[config.mk]
export PLATFORM = asap7
export DESIGN_NAME = conv_frame_ctrl
export DESIGN_NICKNAME = d
export VERILOG_FILES = /design/src/rtl/conv_frame_ctrl.sv
export SDC_FILE = /design/constraint.sdc
export NUM_CORES = 1
export LEC_CHECK = 0
export BUFFER_PORTS_ARGS = -buffer_cell BUFx2_ASAP7_75t_R
export CORE_ASPECT_RATIO = 1.75
export CORE_MARGIN = 0.75
export CORE_UTILIZATION = 35
export CORNER = BC
export CTS_CLUSTER_SIZE = 40
export DETAILED_ROUTE_END_ITERATION = 10
export GPL_TIMING_DRIVEN = 0
export PLACE_DENSITY = 0.68
export SYNTH_ARGS = -nofsm -noshare
export SYNTH_HDL_FRONTEND = slang
export SYNTH_SLANG_ARGS = --single-unit
[constraint.sdc]
# times in ps, capacitances in fF
create_clock -name clk -period 195 [get_ports clk]
set_clock_uncertainty 15 [all_clocks]
set_input_delay 39 -clock clk [delete_from_list [all_inputs] [get_ports clk]]
set_output_delay 39 -clock clk [all_outputs]
set_load 2 [all_outputs]
[src/rtl/conv_frame_ctrl.sv]
// conv_frame_ctrl: loads the kernel weights into the convolution engine, then feeds one frame of pixels.
// It tags the engine results whose window lies fully inside the frame and emits them with coordinates.
module conv_frame_ctrl #(
  parameter int DIM = 32,
  parameter int K   = 5,
  parameter int WP  = 30,
  parameter int PP  = 8,
  parameter int LAT = 1
) (
  input  logic                     clk,
  input  logic                     reset,
  input  logic                     start,
  input  logic                     reuse_w,
  input  logic                     wt_valid,
  output logic                     wt_ready,
  input  logic [WP:0]              wt_data,
  input  logic                     pix_valid,
  output logic                     pix_ready,
  input  logic [PP:0]              pix_data,
  output logic                     eng_wt_we,
  output logic [$clog2(K*K)-1:0]   eng_wt_addr,
  output logic [WP:0]              eng_wt_data,
  output logic                     eng_en,
  output logic [PP:0]              eng_pxl,
  input  logic [PP:0]              eng_out,
  output logic                     out_valid,
  output logic [PP:0]              out_data,
  output logic [$clog2(DIM)-1:0]   out_row,
  output logic [$clog2(DIM)-1:0]   out_col,
  output logic                     busy,
  output logic                     done
);

  localparam int RW = $clog2(DIM);
  localparam int WW = $clog2(K*K);
  localparam int DW = $clog2(LAT+1);

  typedef enum logic [2:0] {IDLE, LOAD_W, STREAM, DRAIN, DONE} state_t;

  state_t          state_q, state_d;
  logic [WW-1:0]   widx_q, widx_d;
  logic [RW-1:0]   row_q, row_d, col_q, col_d;
  logic [DW-1:0]   drain_q, drain_d;
  logic            tag_v_q   [LAT];
  logic            tag_v_d   [LAT];
  logic [RW-1:0]   tag_row_q [LAT];
  logic [RW-1:0]   tag_row_d [LAT];
  logic [RW-1:0]   tag_col_q [LAT];
  logic [RW-1:0]   tag_col_d [LAT];
  logic            wt_acc, pix_acc;

  always_comb begin
    state_d   = state_q;
    widx_d    = widx_q;
    row_d     = row_q;
    col_d     = col_q;
    drain_d   = drain_q;
    wt_ready  = 1'b0;
    pix_ready = 1'b0;
    busy      = 1'b0;
    done      = 1'b0;
    unique case (state_q)
      IDLE: begin
        if (start) state_d = reuse_w ? STREAM : LOAD_W;
      end
      LOAD_W: begin
        wt_ready = 1'b1;
        busy     = 1'b1;
        if (wt_valid) begin
          if (widx_q == WW'(K*K-1)) begin
            widx_d  = '0;
            state_d = STREAM;
          end else begin
            widx_d = widx_q + WW'(1);
          end
        end
      end
      STREAM: begin
        pix_ready = 1'b1;
        busy      = 1'b1;
        if (pix_valid) begin
          if (col_q == RW'(DIM-1)) begin
            col_d = '0;
            if (row_q == RW'(DIM-1)) begin
              row_d   = '0;
              drain_d = '0;
              state_d = DRAIN;
            end else begin
              row_d = row_q + RW'(1);
            end
          end else begin
            col_d = col_q + RW'(1);
          end
        end
      end
      DRAIN: begin
        busy = 1'b1;
        if (drain_q == DW'(LAT-1)) begin
          drain_d = '0;
          state_d = DONE;
        end else begin
          drain_d = drain_q + DW'(1);
        end
      end
      DONE: begin
        done    = 1'b1;
        state_d = IDLE;
      end
      default: state_d = IDLE;
    endcase
  end

  // Engine strobes are gated so they read zero whenever no handshake completes.
  assign wt_acc      = wt_ready & wt_valid;
  assign pix_acc     = pix_ready & pix_valid;
  assign eng_wt_we   = wt_acc;
  assign eng_wt_addr = wt_acc ? widx_q : '0;
  assign eng_wt_data = wt_acc ? wt_data : '0;
  assign eng_en      = pix_acc;
  assign eng_pxl     = pix_acc ? pix_data : '0;

  always_comb begin
    tag_v_d[0]   = pix_acc && (row_q >= RW'(K-1)) && (col_q >= RW'(K-1));
    tag_row_d[0] = row_q - RW'(K-1);
    tag_col_d[0] = col_q - RW'(K-1);
    for (int i = 1; i < LAT; i++) begin
      tag_v_d[i]   = tag_v_q[i-1];
      tag_row_d[i] = tag_row_q[i-1];
      tag_col_d[i] = tag_col_q[i-1];
    end
  end

  assign out_valid = tag_v_q[LAT-1];
  assign out_row   = out_valid ? tag_row_q[LAT-1] : '0;
  assign out_col   = out_valid ? tag_col_q[LAT-1] : '0;
  assign out_data  = out_valid ? eng_out : '0;

  always_ff @(posedge clk or negedge reset) begin
    if (!reset) begin
      state_q <= IDLE;
      widx_q  <= '0;
      row_q   <= '0;
      col_q   <= '0;
      drain_q <= '0;
      for (int i = 0; i < LAT; i++) begin
        tag_v_q[i]   <= 1'b0;
        tag_row_q[i] <= '0;
        tag_col_q[i] <= '0;
      end
    end else begin
      state_q <= state_d;
      widx_q  <= widx_d;
      row_q   <= row_d;
      col_q   <= col_d;
      drain_q <= drain_d;
      for (int i = 0; i < LAT; i++) begin
        tag_v_q[i]   <= tag_v_d[i];
        tag_row_q[i] <= tag_row_d[i];
        tag_col_q[i] <= tag_col_d[i];
      end
    end
  end

endmodule

**After elaboration in Yosys (flattened, before gate mapping)**

Index checks and enable logic that the tools add are counted.

- $add $sub $neg: 6
- Magnitude comparators: 2
- Equality and inequality tests: 14
- Muxes and demuxes: 27
- Bitwise operators: 2
- Reductions and logical operators: 10

Operators with widths:

| cell | number |
|---|---|
| $mux 31 | 1 |
| $mux 5 | 6 |
| $mux 3 | 7 |
| $mux 9 | 2 |
| $add 5x1->5 const B | 3 |
| $eq 5x5->1 const B | 3 |
| $ne 2x2->1 const B | 7 |
| $pmux 3 s4 | 1 |
| $ge 5x3->1 const B | 2 |
| $sub 5x3->5 const B | 2 |
| $mux 1 | 8 |
| $reduce_and 7->1 | 1 |
| $eq 3x2->1 const B | 2 |
| $reduce_and 2->1 | 2 |
| $reduce_and 4->1 | 1 |
| $eq 3x1->1 const B | 1 |
| $eq 3x3->1 const B | 1 |
| $logic_not 3->1 | 1 |
| $reduce_and 3->1 | 1 |
| $reduce_or 3->1 | 1 |
| $and 1x1->1 | 2 |
| $logic_and 1x1->1 | 2 |
| $mux 2 | 1 |
| $pmux 1 s2 | 1 |
| other kinds (2) | 2 |

- Register bits: 30
- Input port bits: 55
- Output and inout port bits: 71
- Logic and storage cells: 69

**Longest topological paths before layout**

Gate-level depths: netlist of run 1.

- Depth after elaboration: 5
- Mapped depth: 6
- Depth with buffers taken out: 5

**Least setup slack after synthesis of run 1**

OpenSTA, ideal clock, no wires.

- Path kind: register -> output
- Start point: reg state_q[1]
- End point: out eng_wt_data[21]
- Data arrival time: 160.7 ps
- Data required time: 141.0 ps
- Path slack: -19.7 ps
- Stages on the path, launching flop included: 7
- Path buffers: 2
- Cells stage by stage: DFFASRHQNx1 BUFx4f INVx2 OR4x2 INVx3 BUFx3 AND2x2

- Longest elaborated chain between the ends: 4

Ends and longest elaborated chain:

| what | RTL line | text |
|---|---|---|
| start: declaration | 40 | `state_t state_q, state_d;` |
| start signal: assignment | 151 | `state_q <= state_d;` |
| $eq 3x1->1 | 62 | `unique case (state_q)` |
| $mux 1 | 62 |  |
| $and 1x1->1 | 114 | `assign wt_acc = wt_ready & wt_valid;` |
| named net eng_wt_we | 20 | `output logic eng_wt_we,` |
| $mux 31 | 118 | `assign eng_wt_data = wt_acc ? wt_data : '0;` |
| end: declaration | 22 | `output logic [WP:0] eng_wt_data,` |

The timed path passes the listed nets, and every way through them passes these cells.

**Final worst setup path of run 1**

- Start point: reg state_q[0]
- End point: out eng_wt_data[24]

- Longest elaborated chain between the ends: 4

Ends and longest elaborated chain:

| what | RTL line |
|---|---|
| $eq 3x1->1 | 62 |
| $mux 1 | 62 |
| $and 1x1->1 | 114 |
| $mux 31 | 118 |

No other way between the ends.

==> run summary, run 1 <==
LEAKAGE -> 35.4 nW
1st-iter DRT viols -> 36
r2r endpoint -> row_q[4]$_DFFE_PN0P_
GPL Wtd Cong -> 0.553
pre-CTS setup slack -> -37.4 ps
Critical Path End Type -> primary output
CP Launch Type -> flop
synthesized area -> 25.2 sq um
synth warn -> 1
Fillers -> 341
VDD IR max -> 7.68 mV
setup ws final -> -59.7 ps
top cell type's share of synthesized area -> 0.437
Max Cap Viol -> 0
die width -> 7.91 um
Final nets -> 428
Hold Crit Class -> input port to asynchronous set/reset pin
M2 wire length -> 207 um
Post-Syn Instances -> 179
min Tclk post-route -> 255 ps
register bit count reported by yosys -> 29
post-synth cell types -> 28
DRC -> 0
total core area -> 70.5 sq um
Clock Root Buffer -> BUFx4
vias in the first global route -> 2359
clock buffer count from CTS -> 5
sequential area share after synthesis -> 0.437
vias per cell -> 5.14
TritonCTS clock tree -> built
Power Density -> 34500 mW/mm^2
final wirelength -> 719 um
outcome -> finished with violations
Clk Latency, worst-skew pair -> 40 ps
row count -> 41
actual slew at the worst max-slew pin -> 98.7 ps
Clock Tree Buf Depth -> 2
Slew Limit Fails -> 0
die area -> 101 sq um
detailed-route via count -> 2343
Slew headroom -> 0.691
Non-Filler Instances -> 456
M3 Wirelength -> 384 um
Critical Path AT -> 201 ps
IO Count -> 126
Req. time, crit path -> 141 ps
hold_ws -> 4.11 ps
htree depth -> 2
pin count of the biggest net entering global routing -> 30
first-pass GRT wire length -> 1060 um
count of final setup violators -> 77
drt pass-1 iters -> 3
share of cells above drive strength 1 -> 0.719
RSZ-0062 raised after global routing -> true
Initial Util -> 0.357
Final Cycle Share -> 1.31
grt total ovfl -> 0
DR WL/cell -> 1.58 um
Worst R2R Start -> state_q[1]$_DFFE_PN0P_
Antenna diodes -> 0
post-route ant nets -> 0
violated checks -> setup timing
Cells after DPL -> 414
Final HPWL DP -> 486 um
mean post-synth cell area -> 0.141 sq um
CP max FO -> 8
Yosys top cell by area -> DFFASRHQNx1
Area Overhead vs Synth -> 93.7%
clock sinks -> 29
Die H -> 12.7 um
Reg2Reg Setup Slack -> -12 ps
clock-pin slew of the registers on the worst-case setup and hold paths -> 15 ps
Final Hold Viols -> 0
Reg2Reg Depth -> 6
synth top area cells -> DFFASRHQNx1 44%, AND2x2 21%, XNOR2x2 5.7%
CP Class -> flop to primary output
Critical path origin -> state_q[0]$_DFFE_PN0P_
Multi-input gate area -> 15.6 sq um
fmax -> 3.93 GHz
M4 WL -> 82 um
Sequential cell area -> 11.0 sq um
buffers added on ports -> 125
All-Layer GR Usage -> 0.0848
placed cells by master (no fill, tap or decap), types with 2 or more instances in the layout:
cell and count:
OR3x1 6, AND3x1 3, INVx2 2, BUFx3 49, OAI21x1 4, TIEHIx1 29, NOR2x2 7, AND2x4 40
INVx1 11, OR5x1 2, BUFx4 5, XNOR2x2 9, XOR2x2 5, DFFASRHQNx1 29, AND2x2 21, NOR2x1 6
AOI21x1 2, OR4x1 4, BUFx12 2, OR4x2 2, BUFx6f 49, BUFx2 66, INVx4 5, AO32x1 3
what timing repair did:
action | 4_1_cts | 5_1_grt
endpoints found under the setup margin | 77 | 83
cloned | 7 | 0
resized for setup | 176 | 27
hold buffers | 1 | 0
endpoints found under the hold margin | 21 | 0
setup buffers | 25 | 4
pin swaps | 41 | 19
power breakdown:
group,switching (mW),internal (mW)
clock network,0.0822,0.133
registers,0.0906,0.352
logic,0.403,0.621
total,0.576,1.11
worst max-delay path by stage:
| stage | to | cells past startpoint |
|---|---|---|
| floorplan | eng_wt_data[21] | 5 |
| global placement | eng_wt_data[20] | 6 |
| detailed placement | eng_wt_data[20] | 6 |
| CTS | eng_wt_data[9] | 7 |
| global route | eng_wt_data[19] | 7 |
| finish | eng_wt_data[24] | 5 |
cells by family (layout without fill, tap and decap cells):
| logic type | after synthesis | after routing | share of synthesized area |
|---|---|---|---|
| compound gates | 12 | 12 | 0.0574 |
| xor+xnor | 15 | 15 | 0.0962 |
| buf+inv | 24 | 191 | 0.0562 |
| flops | 29 | 29 | 0.437 |
| other cells | 1 | 29 | 0.00174 |
| simple gates | 98 | 98 | 0.351 |
flip-flops by register name (all words and copies together), names as in the netlist:
register / flops
col_q: 5
out_valid: 1
row_q: 5
state_q: 3
tag_col_q: 5
tag_row_q: 5
widx_q: 5
worst max-delay path, stage by stage (launching register included):
cell and delay, ps:
DFFASRHQNx1 57, OR4x2 42, INVx4 15, BUFx6f 17, AND2x2 15, BUFx3 13
through the flow:
stage | power, mW | setup TNS [ps] | instance area, sq um | util
final | 1.68 | -2820 | 48.7 | 0.691
after global routing | 1.73 | -3229 | 48.7 | 0.691
after CTS | 1.63 | -2838 | 47.5 | 0.673
after detailed placement | 1.11 | -1556 | 38.9 | 0.551
after global placement | 1.11 | -1540 | 38.9 | 0.551
after floorplan | 0.941 | -546 | 27.4 | -
metal layers:
metal | global-route usage | part of all wire | up-vias
M1 | - | - | 921
M2 | 0.146 | 0.29 | 1199
M3 | 0.195 | 0.53 | 170
M4 | 0.0225 | 0.11 | 53
M5 | 0.0466 | 0.061 | 0
M6 | 0 | 0 | 0
M7 | 0 | 0 | -
synthesized netlist by cell type:
| master | number |
|---|---|
| AO32x1 | 3 |
| AOI21x1 | 2 |
| AOI221x1 | 1 |
| XOR2x2 | 5 |
| OR3x1 | 7 |
| AND2x2 | 61 |
| INVx3 | 1 |
| AND3x1 | 4 |
| INVx2 | 1 |
| OA21x2 | 1 |
| NAND2x1 | 2 |
| OR2x2 | 1 |
| BUFx4f | 1 |
| OR5x1 | 2 |
| AO21x1 | 1 |
| XNOR2x2 | 9 |
| AND4x1 | 1 |
| BUFx2 | 4 |
| OAI21x1 | 4 |
| NAND3x1 | 1 |
| INVx1 | 14 |
| NOR2x1 | 13 |
| BUFx3 | 3 |
| XNOR2x1 | 1 |
| TIEHIx1 | 1 |
| OR4x1 | 4 |
| DFFASRHQNx1 | 29 |
| OR4x2 | 2 |
final cells by class:
cell class	count	share of cell area
Inverter	16	0.0180
Clock buffer	7	0.0200
Sequential cell	29	0.226
Multi-Input combinational cell	125	0.321
Timing Repair Buffer	158	0.316
Timing Repair inverter	2	0.00299
Tap cell	82	0.0491
Clock inverter	1	0.00180
Buffer	7	0.0194
Tie cell	29	0.0260
Note: power is estimated with default switching activity, not from simulation.
==> inputs of run 2 (changes only) <==
--- a/config.mk
+++ b/config.mk
@@ -14,6 +14,7 @@
 export DETAILED_ROUTE_END_ITERATION = 10
 export GPL_TIMING_DRIVEN = 0
 export PLACE_DENSITY = 0.68
+export SLEW_MARGIN = 20
 export SYNTH_ARGS = -nofsm -noshare
 export SYNTH_HDL_FRONTEND = slang
 export SYNTH_SLANG_ARGS = --single-unit
==> constraint.sdc (replaced) <==
# times in ps, capacitances in fF
create_clock -name clk -period 195 [get_ports clk]
set_clock_uncertainty 15 [all_clocks]
set_input_delay 58.5 -clock clk [delete_from_list [all_inputs] [get_ports clk]]
set_output_delay 58.5 -clock clk [all_outputs]
set_load 2 [all_outputs]
==> run 2 against run 1 <==
Net effect:
- the run still ends with setup timing unresolved
- maximum frequency is 7.3% lower
- register-to-register slack got worse by 20 ps
- sequential share of layout area fell by 0.67 points
- critical path type unchanged
==> run summary, run 2 (synthesized netlist as in run 1, its figures left out) <==
outcome -> finished with violations
violated checks -> setup timing
CP cell instances -> BUFx6f -> INVx4 -> OR4x2 -> INVx4 -> BUFx6f -> AND2x4 -> BUFx6f
Final HPWL DP -> 482 um
Reg2Reg Setup Slack -> -32 ps
htree depth -> 2
Slew Limit Fails -> 0
Worst Path Buf+Inv -> 5
Reg2Reg Depth -> 8
fmax -> 3.64 GHz
Slew headroom -> 0.677
Final nets -> 431
final wirelength -> 714 um
hold_ws -> 10.5 ps
VDD IR max -> 8.15 mV
Antenna diodes -> 0
share of cells above drive strength 1 -> 0.719
CP max FO -> 6
most frequent cells in the layout -> 67 x BUFx6f, 57 x BUFx2, 44 x BUFx3
LEAKAGE -> 37.7 nW
clock sinks -> 29
post-route ant nets -> 0
Post-Layout Inst Area -> 50.2 sq um
cell count along the critical path -> 7
Worst path slowest cell -> DFFASRHQNx1
most common cell after layout, fill and taps aside -> BUFx6f
CP Launch Type -> flop
actual slew at the worst max-slew pin -> 103 ps
grt total ovfl -> 0
clock buffer count from CTS -> 5
All-Layer GR Usage -> 0.0878
Pwr Total -> 1.74 mW
Highest Signal Layer -> M5
Cells after DPL -> 414
TritonCTS clock tree -> built
die area -> 101 sq um
Area Overhead vs Synth -> 99.7%
r2r endpoint -> row_q[4]$_DFFE_PN0P_
CP max stage delay -> 43 ps
Hold-fix buffers, CTS -> 0
Worst R2R Start -> state_q[2]$_DFFE_PN0P_
min Tclk post-route -> 275 ps
row count -> 41
DR WL/cell -> 1.56 um
M4 WL -> 86 um
Hold Crit Class -> input port to asynchronous set/reset pin
buffers added on ports -> 125
IO Count -> 126
Power Density -> 34600 mW/mm^2
Clock Root Buffer -> BUFx4
Req. time, crit path -> 122 ps
pin count of the biggest net entering global routing -> 30
Clock Tree Buf Depth -> 2
first-pass GRT wire length -> 1090 um
CP Class -> flop to primary output
die width -> 7.91 um
pre-CTS setup slack -> -63.7 ps
detailed-route via count -> 2408
Die H -> 12.7 um
total core area -> 70.5 sq um
Critical Path AT -> 201 ps
Max Cap Viol -> 0
clock-pin slew of the registers on the worst-case setup and hold paths -> 14 ps
count of final setup violators -> 78
CP most frequent cell -> BUFx6f
M3 Wirelength -> 376 um
DRC -> 0
worst setup path end -> eng_wt_data[28]
RSZ-0062 raised after global routing -> true
Final Cycle Share -> 1.41
1st-iter DRT viols -> 57
Critical path origin -> state_q[1]$_DFFE_PN0P_
Initial Util -> 0.357
Clk Latency, worst-skew pair -> 41 ps
delay-heaviest family, CP -> buffers and inverters
vias per cell -> 5.25
setup ws final -> -79.7 ps
M2 wire length -> 209 um
Non-Filler Instances -> 459
vias in the first global route -> 2293
Final Hold Viols -> 0
DP Area -> 39.0 sq um
GPL Wtd Cong -> 0.564
drt pass-1 iters -> 2
Critical Path End Type -> primary output
## run 2: cell count changes in the layout (fill, tap and decap cells not counted), sizes merged
cell,change
BUF,+3
## run 2: worst min path at each step
stage	start	to	slack, ps	cells past startpoint
3_3_place_gp	row_q[1]$_DFFE_PN0P_	tag_row_q[1]$_DFF_PN0_	25	1
3_5_place_dp	row_q[1]$_DFFE_PN0P_	tag_row_q[1]$_DFF_PN0_	25	1
6_report	reset	state_q[2]$_DFFE_PN0P_	11	1
5_1_grt	reset	state_q[2]$_DFFE_PN0P_	14	1
2_1_floorplan	row_q[1]$_DFFE_PN0P_	tag_row_q[1]$_DFF_PN0_	23	1
4_1_cts	reset	widx_q[1]$_DFFE_PN0P_	16	1
## run 2: metal layers
| metal | GRT usage | vias up |
|---|---|---|
| M1 | - | 926 |
| M2 | 0.153 | 1234 |
| M3 | 0.204 | 193 |
| M4 | 0.0247 | 55 |
| M5 | 0.0415 | 0 |
| M6 | 0 | 0 |
| M7 | 0 | - |
## run 2: layout make-up
| type | instances | area, sq um |
|---|---|---|
| sequential | 29 | 11.0 |
| timing repair inverter | 2 | 0.117 |
| buffer | 7 | 0.948 |
| clock buffer | 7 | 0.977 |
| tie | 29 | 1.27 |
| clock inverter | 1 | 0.0875 |
| fill | 307 | 20.3 |
| timing repair buffer | 161 | 16.8 |
| tap | 82 | 2.39 |
| multi-input combinational | 125 | 15.7 |
| inverter | 16 | 0.875 |
## run 2: repair_timing
item                       in CTS  in global routing
gates resized for setup       228                 15
gates cloned                    7                  0
pin swaps                      46                 16
setup endpoints to repair      78                 81
setup buffers                  23                 13
## run 2: per-stage QoR
stage | util | TNS [ps]
final | 0.712 | -4276
after global routing | 0.712 | -4730
after CTS | 0.697 | -4325
after detailed placement | 0.553 | -2761
after global placement | 0.553 | -2760
after floorplan | - | -1382
## run 2: power breakdown
part	internal [mW]	total, mW	switching [mW]
Combinational	0.671	1.08	0.409
Clock	0.133	0.216	0.0832
Sequential	0.352	0.443	0.0913
==> inputs of run 3 (changes only) <==
--- a/config.mk
+++ b/config.mk
@@ -8,13 +8,13 @@
 export BUFFER_PORTS_ARGS = -buffer_cell BUFx2_ASAP7_75t_R
 export CORE_ASPECT_RATIO = 1.75
 export CORE_MARGIN = 0.75
-export CORE_UTILIZATION = 35
+export CORE_UTILIZATION = 40
 export CORNER = BC
 export CTS_CLUSTER_SIZE = 40
 export DETAILED_ROUTE_END_ITERATION = 10
 export GPL_TIMING_DRIVEN = 0
-export PLACE_DENSITY = 0.68
-export SLEW_MARGIN = 20
+export PLACE_DENSITY = 0.76
+export SLEW_MARGIN = 15
 export SYNTH_ARGS = -nofsm -noshare
 export SYNTH_HDL_FRONTEND = slang
 export SYNTH_SLANG_ARGS = --single-unit
==> run 3 against run 2 <==
Net effect:
- the run still ends with setup timing unresolved
- setup slack got worse by 7.1 ps
- total power increased by 1.5%
- maximum frequency is 2.5% lower
- global-route usage grew 1.0 points
- clock-buffer cell count did not move
- final cell count fell by 0.22%
- critical path type unchanged
- highest routed layer unchanged
==> run summary, run 3 (synthesized netlist as in run 1, its figures left out) <==
outcome -> finished with violations
violated checks -> setup timing
Sequential cell area -> 11.0 sq um
drt pass-1 iters -> 2
LEAKAGE -> 39.4 nW
Reg2Reg Depth -> 8
fmax -> 3.55 GHz
Non-Filler Instances -> 458
Max Cap Viol -> 0
TritonCTS clock tree -> built
Area Overhead vs Synth -> 104%
pre-CTS setup slack -> -65.1 ps
M3 Wirelength -> 472 um
Final Cycle Share -> 1.45
die area -> 89.9 sq um
Antenna diodes -> 0
vias per cell -> 5.38
Initial Util -> 0.413
CP Class -> flop to primary output
clock-pin slew of the registers on the worst-case setup and hold paths -> 22 ps
Clock Tree Buf Depth -> 2
grt total ovfl -> 0
Req. time, crit path -> 122 ps
most frequent cells in the layout -> 73 x BUFx6f, 60 x BUFx2, 48 x AND2x4
IO Count -> 126
clock sinks -> 29
Critical Path AT -> 208 ps
Highest Signal Layer -> M5
Power Density -> 34400 mW/mm^2
setup ws final -> -86.8 ps
1st-iter DRT viols -> 37
share of cells above drive strength 1 -> 0.728
die width -> 7.49 um
Worst R2R Start -> state_q[1]$_DFFE_PN0P_
DR WL/cell -> 1.85 um
final wirelength -> 846 um
r2r endpoint -> row_q[4]$_DFFE_PN0P_
htree depth -> 2
Slew Limit Fails -> 0
Clk Latency, worst-skew pair -> 38 ps
Critical Path End Type -> primary output
GPL Wtd Cong -> 0.568
CP max FO -> 7
pin count of the biggest net entering global routing -> 30
clock buffer count from CTS -> 5
Die H -> 12.0 um
post-route ant nets -> 0
buffers added on ports -> 125
count of final setup violators -> 84
total core area -> 60.9 sq um
min Tclk post-route -> 282 ps
Reg2Reg Setup Slack -> -38 ps
detailed-route via count -> 2465
VDD IR max -> 7.77 mV
Final nets -> 436
Final Hold Viols -> 0
CP Launch Type -> flop
Hold Crit Class -> input port to asynchronous set/reset pin
M2 wire length -> 253 um
M4 WL -> 66 um
Fillers -> 211
vias in the first global route -> 2401
row count -> 38
first-pass GRT wire length -> 1120 um
most common cell after layout, fill and taps aside -> BUFx6f
RSZ-0062 raised after global routing -> true
Slew headroom -> 0.704
Multi-input gate area -> 16.2 sq um
actual slew at the worst max-slew pin -> 94.6 ps
All-Layer GR Usage -> 0.0978
Final HPWL DP -> 486 um
Cells after DPL -> 408
Clock Root Buffer -> BUFx2
DRC -> 0
run 3: cell count changes in the layout (fill, tap and decap cells not counted), moves of 2 or more:
| cell | change |
|---|---|
| NOR2x1 | -2 |
| AND2x4 | +5 |
| NOR2x2 | +2 |
| BUFx2 | +3 |
| AND2x2 | -5 |
| BUFx4 | -5 |
| BUFx6f | +6 |
run 3: worst max path at each step:
stage                                 end  depth (start not counted)              startpoint  slack (ps)
after floorplan           eng_wt_data[21]                          5  state_q[2]$_DFFE_PN0P_         -34
final                     eng_wt_data[21]                          7  state_q[1]$_DFFE_PN0P_         -87
after detailed placement   eng_wt_data[2]                          7                wt_valid         -65
after CTS                  eng_wt_data[2]                          7  state_q[1]$_DFFE_PN0P_         -80
after global placement     eng_wt_data[2]                          7                wt_valid         -65
after global routing      eng_wt_data[25]                          7  state_q[1]$_DFFE_PN0P_         -93
run 3: routing by layer:
layer  up-vias  track usage
M1         936            -
M2        1288        0.173
M3         178        0.217
M4          63       0.0316
M5           0       0.0548
M6           0            0
M7           -            0
run 3: layout make-up:
| type | instances | share of cell area |
|---|---|---|
| Clock buffer | 7 | 0.0162 |
| Clock inverter | 1 | 0.00171 |
| Tie cell | 29 | 0.0248 |
| Multi-Input combinational cell | 125 | 0.315 |
| Buffer | 6 | 0.0157 |
| Sequential cell | 29 | 0.215 |
| Tap cell | 76 | 0.0433 |
| Timing Repair inverter | 2 | 0.00285 |
| Inverter | 16 | 0.0176 |
| Timing Repair Buffer | 167 | 0.348 |
run 3: per-stage QoR:
stage                     hold WS [ps]  total power, mW  area [sq um]  utilization  TNS, ps
after floorplan                   22.7            0.945          27.5            -    -1382
after global placement            25.3             1.11          38.8        0.637    -2747
final                             13.9             1.76          51.2        0.840    -4576
after CTS                         16.7             1.59          46.4        0.762    -4193
after global routing              14.2             1.82          51.2        0.840    -5075
after detailed placement          25.3             1.12          38.8        0.637    -2786
run 3: timing repair:
item / in CTS / in global routing
setup buffers: 27 / 12
gates cloned: 5 / 2
resized for setup: 163 / 103
pin swaps: 33 / 28
setup endpoints to repair: 78 / 84
hold buffers: 0 / 0
run 3: where the power goes:
part	total, mW	switching (mW)	internal, mW
clock network	0.190	0.0835	0.106
registers	0.441	0.0903	0.350
logic	1.13	0.435	0.698
total	1.76	0.609	1.16
run 3: critical path, cell delays in order, from the launching register on:
cell and delay [ps]:
DFFASRHQNx1 46, BUFx6f 16, INVx4 4, OR4x2 37, INVx4 15, BUFx6f 17
AND2x2 15, BUFx3 13
